===== config.mk =====
export PLATFORM = asap7
export DESIGN_NAME = right_shifter
export DESIGN_NICKNAME = d
export VERILOG_FILES = /design/src/rtl/right_shifter.sv
export SDC_FILE = /design/constraint.sdc
export NUM_CORES = 1
export LEC_CHECK = 0
export BUFFER_PORTS_ARGS = -buffer_cell BUFx3_ASAP7_75t_R
export CAP_MARGIN = 10
export CORE_UTILIZATION = 40
export CORNER = TC
export DETAILED_ROUTE_END_ITERATION = 7
export GPL_TIMING_DRIVEN = 0
export PLACE_DENSITY_LB_ADDON = 0.1
export SETUP_SLACK_MARGIN = 10.0
export SYNTH_ARGS = -nofsm -noshare
export SYNTH_HDL_FRONTEND = slang
export SYNTH_SLANG_ARGS = --single-unit

===== constraint.sdc =====
# times in ps, capacitances in fF
create_clock -name clk -period 230 [get_ports clk]
set_clock_uncertainty 10 [all_clocks]
set_input_delay 11.5 -clock clk [delete_from_list [all_inputs] [get_ports clk]]
set_output_delay 11.5 -clock clk [all_outputs]
set_load 1 [all_outputs]

===== src/rtl/right_shifter.sv =====
// Right-shift register / serializer: loads a WIDTH-bit word and shifts it out
// LSB-first over exactly WIDTH enabled clocks with selectable fill.
module right_shifter #(
    parameter int WIDTH = 6,
    parameter int CW    = $clog2(WIDTH + 1)
) (
    input  logic             clk,
    input  logic             clear,
    input  logic             ld,
    input  logic [WIDTH-1:0] d,
    input  logic [1:0]       mode,
    input  logic             sin,
    input  logic             en,
    output logic [WIDTH-1:0] q,
    output logic             sout,
    output logic             busy,
    output logic             done,
    output logic [CW-1:0]    cnt
);

    typedef enum logic [1:0] {
        IDLE  = 2'd0,
        SHIFT = 2'd1,
        DONE  = 2'd2
    } state_t;

    typedef enum logic [1:0] {
        FILL_ZERO  = 2'b00,
        FILL_ARITH = 2'b01,
        FILL_ROT   = 2'b10,
        FILL_SIN   = 2'b11
    } fill_t;

    state_t           state, state_n;
    fill_t            mode_r, mode_n;
    logic [WIDTH-1:0] q_n;
    logic             sout_n;
    logic [CW-1:0]    cnt_n;
    logic             fill;

    always_comb begin
        fill = 1'b0;
        case (mode_r)
            FILL_ZERO:  fill = 1'b0;
            FILL_ARITH: fill = q[WIDTH-1];
            FILL_ROT:   fill = q[0];
            FILL_SIN:   fill = sin;
            default:    fill = 1'b0;
        endcase
    end

    always_comb begin
        state_n = state;
        mode_n  = mode_r;
        q_n     = q;
        sout_n  = sout;
        cnt_n   = cnt;
        case (state)
            IDLE: begin
                if (ld) begin
                    q_n     = d;
                    mode_n  = fill_t'(mode);
                    cnt_n   = CW'(WIDTH);
                    state_n = SHIFT;
                end
            end
            SHIFT: begin
                if (en) begin
                    sout_n = q[0];
                    q_n    = {fill, q[WIDTH-1:1]};
                    // Saturating decrement keeps cnt from wrapping if ever entered at zero.
                    cnt_n  = (cnt == '0) ? '0 : cnt - CW'(1);
                    if (cnt <= CW'(1))
                        state_n = DONE;
                end
            end
            DONE: begin
                if (ld) begin
                    q_n     = d;
                    mode_n  = fill_t'(mode);
                    cnt_n   = CW'(WIDTH);
                    state_n = SHIFT;
                end else begin
                    state_n = IDLE;
                end
            end
            default: begin
                state_n = IDLE;
            end
        endcase
    end

    // busy/done are registered from the next state so they align with q.
    always_ff @(posedge clk) begin
        if (clear) begin
            state  <= IDLE;
            mode_r <= FILL_ZERO;
            q      <= '0;
            sout   <= 1'b0;
            cnt    <= '0;
            busy   <= 1'b0;
            done   <= 1'b0;
        end else begin
            state  <= state_n;
            mode_r <= mode_n;
            q      <= q_n;
            sout   <= sout_n;
            cnt    <= cnt_n;
            busy   <= (state_n == SHIFT);
            done   <= (state_n == DONE);
        end
    end

endmodule


## Yosys cells after proc, flatten, opt, wreduce, memory -nomap -nowiden

Index checks and enable logic that the tools add are counted.

| operators by class | value |
|---|---|
| add/sub/neg operators | 1 |
| order comparisons | 1 |
| eq/ne operators | 10 |
| multiplexer cells | 13 |
| reduce and logical (&&, ||, !) cells | 9 |

Operator list:

| kind | number |
|---|---|
| $mux W6 | 2 |
| $pmux W6 S2 | 1 |
| $mux W3 | 3 |
| $eq A2 B2 Y1 const B | 4 |
| $eq A2 B1 Y1 const B | 3 |
| $mux W2 | 3 |
| $pmux W2 S3 | 1 |
| $pmux W3 S2 | 1 |
| $logic_not A2 Y1 | 2 |
| $ne A2 B2 Y1 const B | 2 |
| $reduce_and A2 Y1 | 2 |
| $reduce_and A4 Y1 | 1 |
| $le A3 B1 Y1 const B | 1 |
| $logic_not A3 Y1 | 1 |
| $pmux W1 S3 | 1 |
| $reduce_and A3 Y1 | 1 |
| $sub A3 B1 Y3 const B | 1 |
| $ne A2 B1 Y1 const B | 1 |
| $reduce_bool A2 Y1 | 1 |
| $reduce_or A2 Y1 | 1 |
| $mux W1 | 1 |

| word-level totals | value |
|---|---|
| register bits after elaboration | 16 |
| input bits | 13 |
| output and inout bits | 12 |
| logic and storage cells | 42 |

## Longest topological paths before layout

| depth | value |
|---|---|
| word-level depth | 5 |
| depth in mapped cells | 6 |
| gate-level depth less buffers | 4 |

## Worst setup path after synthesis

Ideal clock, no wire load.

| timing | value |
|---|---|
| path kind | reg2reg |
| start point | register state[0] |
| end point | register cnt[1] |
| arrival | 203.7 ps |
| setup slack | -3.5 ps |
| stages on the path, launching flop included | 6 |
| path buffers | 1 |
| path through | DFFHQNx1 -> INVx6 -> AND3x1 -> BUFx6f -> AND4x1 -> OA31x2 |

| between the ends | value |
|---|---|
| longest elaborated chain between the ends | 4 |
| elaborated cells on any way between the ends | 9 |

RTL lines:

| what | RTL line | text |
|---|---|---|
| from (decl) | 34 | `state_t state, state_n;` |
| from (signal assigned) | 104 | `state <= state_n;` |
| $eq A2 B2 Y1 / $logic_not A2 Y1 (equally long branches) | 58 | `case (state)` |
| $reduce_or A2 Y1 (no line) | n/a |  |
| $ne A2 B1 Y1 (no line) / $reduce_bool A2 Y1 (equally long branches) | n/a |  |
| $reduce_and A3 Y1 (no line) | n/a |  |
| to (signal assigned) | 108 | `cnt <= cnt_n;` |
| to (decl) | 18 | `output logic [CW-1:0] cnt` |

Parallel ways exist; a longest one is shown, timed or not.
A chain may end at the register's enable or synchronous reset.

## Worst setup path in the final report

Ends and elaborated chain as after synthesis.

==> flow_summary.ini <==
[die]
die_w_um = 7.20
start_util = 0.433
die_y_um = 7.20
die_area_um2 = 51.8
pin_count = 25
rows = 18
core_area_um2 = 24.9

[detailed_routing]
firstDrtPassIters = 3
wl_m4_um = 15
drt-vias-per-instance = 5.48
m3WireLength_um = 108
remaining_drc_errors = 0
top_layer = M5
wl_um = 225
routedWlPerCell_um = 1.40
drt-initial-drc-count = 14
wl_m2_um = 87
ant_nets = 0
num_vias = 883

[worst_setup_path]
cp_data_required_time_ps = 253
critPathLaunch = state[0]$_SDFF_PP0_
r2r-end = cnt[1]$_SDFFE_PP0P_
critPathMaxFanout = 5
cp-end-kind = register
endpoint = cnt[1]$_SDFFE_PP0P_
cp-start-kind = register
ff2ff_path_depth = 5
r2r_start = state[0]$_SDFF_PP0_
critPathArrivalTime_ps = 247
reg2reg_slack_ps = 6
critical_path_class = register to register

[logic_synthesis]
synthXorXnorAreaFrac = 0
ys_ff_latch = 14
synth_fa_ha_area_frac = 0
yosys_warnings = 1
synth.avg_cell_area_um2 = 0.126
synth-simple-area-share = 0.221
syn_area_um2 = 10.8
yosysSeqAreaShare = 0.378
syn_inst = 86
syn_nets = 99
ys_types = 22
synth_comb_area_leader = compound AO/OA/AOI/OAI gates
synth-compound-area-share = 0.278

[timing]
finalSetupViolCount = 0
grt_setup_unrepaired = true
max_freq_ghz = 4.47
drv_slew = 0
relSlewSlack = 0.778
min_period_ps = 224
holdWs_ps = 2.20
max_slew.worst_pin.slew_ps = 71.2
fin_crit_sh = 0.974
finalHoldViolCount = 0

[global_route]
grt_pass1_vias = 936
grt_overflow = 0
grt_max_degree = 11
grt_pass1_wl_um = 381
grtUsageTotal = 0.0579

[power_and_ir_drop]
power_density_mw_per_mm2 = 12000
peakVddDrop_uv = 4630
cellLeakagePower_uw = 0.0140

[final_layout]
drive_gt1_frac = 0.512
antenna-diode-count = 0
finalNonFillerCells = 161
nets = 139
area_growth_pct = 41.8
fill_cells = 160
final_area_um2 = 15.3
utilization = 0.615

[run]
cap_violations = 0

[clocking]
clkSinkCount = 14
clock_latency_ps = 43
clk_pin_slew_ps = 25
cts_tree = built
htreeDepth = 1
root_buffer = BUFx2
cts_buffers = 3
clock_path_buffers = 2

[place]
placed_area_um2 = 14.0
place_congestion = 0.491
place_inst = 146
portBuffers = 24
dp_hpwl_um = 163

[hold_path]
hold_class = input port to register

[status]
status = complete, no violations
## cell type report
| class | count | area [um^2] | area share |
|---|---|---|---|
| multi-input cells | 51 | 5.39 | 0.352 |
| flip-flops and latches | 14 | 4.10 | 0.267 |
| repair buffers | 35 | 3.16 | 0.206 |
| well taps | 36 | 1.05 | 0.0685 |
| inverters | 17 | 0.875 | 0.0571 |
| plain buffers | 4 | 0.452 | 0.0295 |
| clock buffers | 4 | 0.292 | 0.0190 |
## cells by family (layout without fill, tap and decap cells)
group                  Yosys count  after routing
AO/OA/AOI/OAI                   25             25
flip-flops                      14             14
buffers and inverters           21             60
AND/OR/NAND/NOR                 26             26
## cell usage in the layout (no fill, tap or decap)
cell / Yosys / routed
AND3x1: 7 / 7
BUFx6f: 2 / 2
AND4x1: 1 / 1
OR3x1: 1 / 1
INVx1: 15 / 15
INVx5: 1 / 1
AO21x1: 6 / 6
AOI21x1: 4 / 4
OR4x2: 1 / 1
DFFHQNx1: 14 / 13
OAI21x1: 1 / 1
OR2x2: 2 / 2
BUFx3: 1 / 27
BUFx2: 1 / 12
OA211x2: 10 / 10
OR4x1: 1 / 1
NAND2x2: 1 / 1
BUFx12f: 0 / 1
DFFHQNx2: 0 / 1
BUFx4f: 0 / 1
NAND2x1: 10 / 10
AO221x1: 2 / 2
AND2x2: 2 / 2
INVx6: 1 / 1
OA31x2: 2 / 2
## cells in the mapped netlist (all sizes together)
master  count  share of area
AOI21       4          0.043
AO21        6          0.049
INV        17          0.081
AO221       2          0.027
OAI21       1          0.011
OA31        2          0.040
OR2         2          0.016
NAND2      11          0.094
DFFHQN     14           0.38
AND2        2          0.016
AND3        7          0.057
BUF         4          0.042
OR3         1         0.0081
OA211      10           0.11
OR4         2          0.020
AND4        1         0.0094
## critical path, cell delays in order, from the launching register on
cell and delay [ps]:
DFFHQNx2 83, INVx6 15, AND3x1 28, BUFx6f 19
AND4x1 32, OA31x2 28
## registers in the layout, summed over array words and instances (netlist names)
register,cells
cnt,3
q,6
done,1
state,1
sout,1
mode_r,2
## routing by layer
metal,global-route usage,vias to the layer above
M1,-,369
M2,0.112,459
M3,0.117,38
M4,0.0230,17
M5,0.0318,0
M6,0,0
M7,0,-
## how the worst min path moves through the flow
stage / start / to / slack, ps / cells past startpoint
CTS: en / state[0]$_SDFF_PP0_ / 0.3 / 4
detailed placement: clear / state[0]$_SDFF_PP0_ / 14 / 2
global route: clear / cnt[0]$_SDFFE_PP0P_ / 0.9 / 4
floorplan: clear / state[0]$_SDFF_PP0_ / -6 / 1
finish: clear / cnt[0]$_SDFFE_PP0P_ / 2 / 4
global placement: clear / state[0]$_SDFF_PP0_ / 14 / 2
## what timing repair did
action,CTS,global route
cloned,1,0
setup endpoints to repair,8,8
resized for setup,0,2
hold buffers,6,0
pin swaps,1,4
endpoints found under the hold margin,4,0
setup buffers,3,1
## metrics by stage
stage / total power, uW / TNS (ps) / worst slack (ps)
detailed placement: 139 / -16.9 / -6.03
floorplan: 122 / 0 / 0.497
global route: 190 / 0 / 1.81
finish: 184 / 0 / 6.06
global placement: 139 / -9.92 / -4.53
CTS: 182 / 0 / 7.85
## power by group
group	internal [uW]	switching, uW	total, uW
clock network	17.7	24.0	41.7
logic	32.6	23.7	56.3
registers	80.2	5.84	86.1
Note: power is estimated with default switching activity, not from simulation.
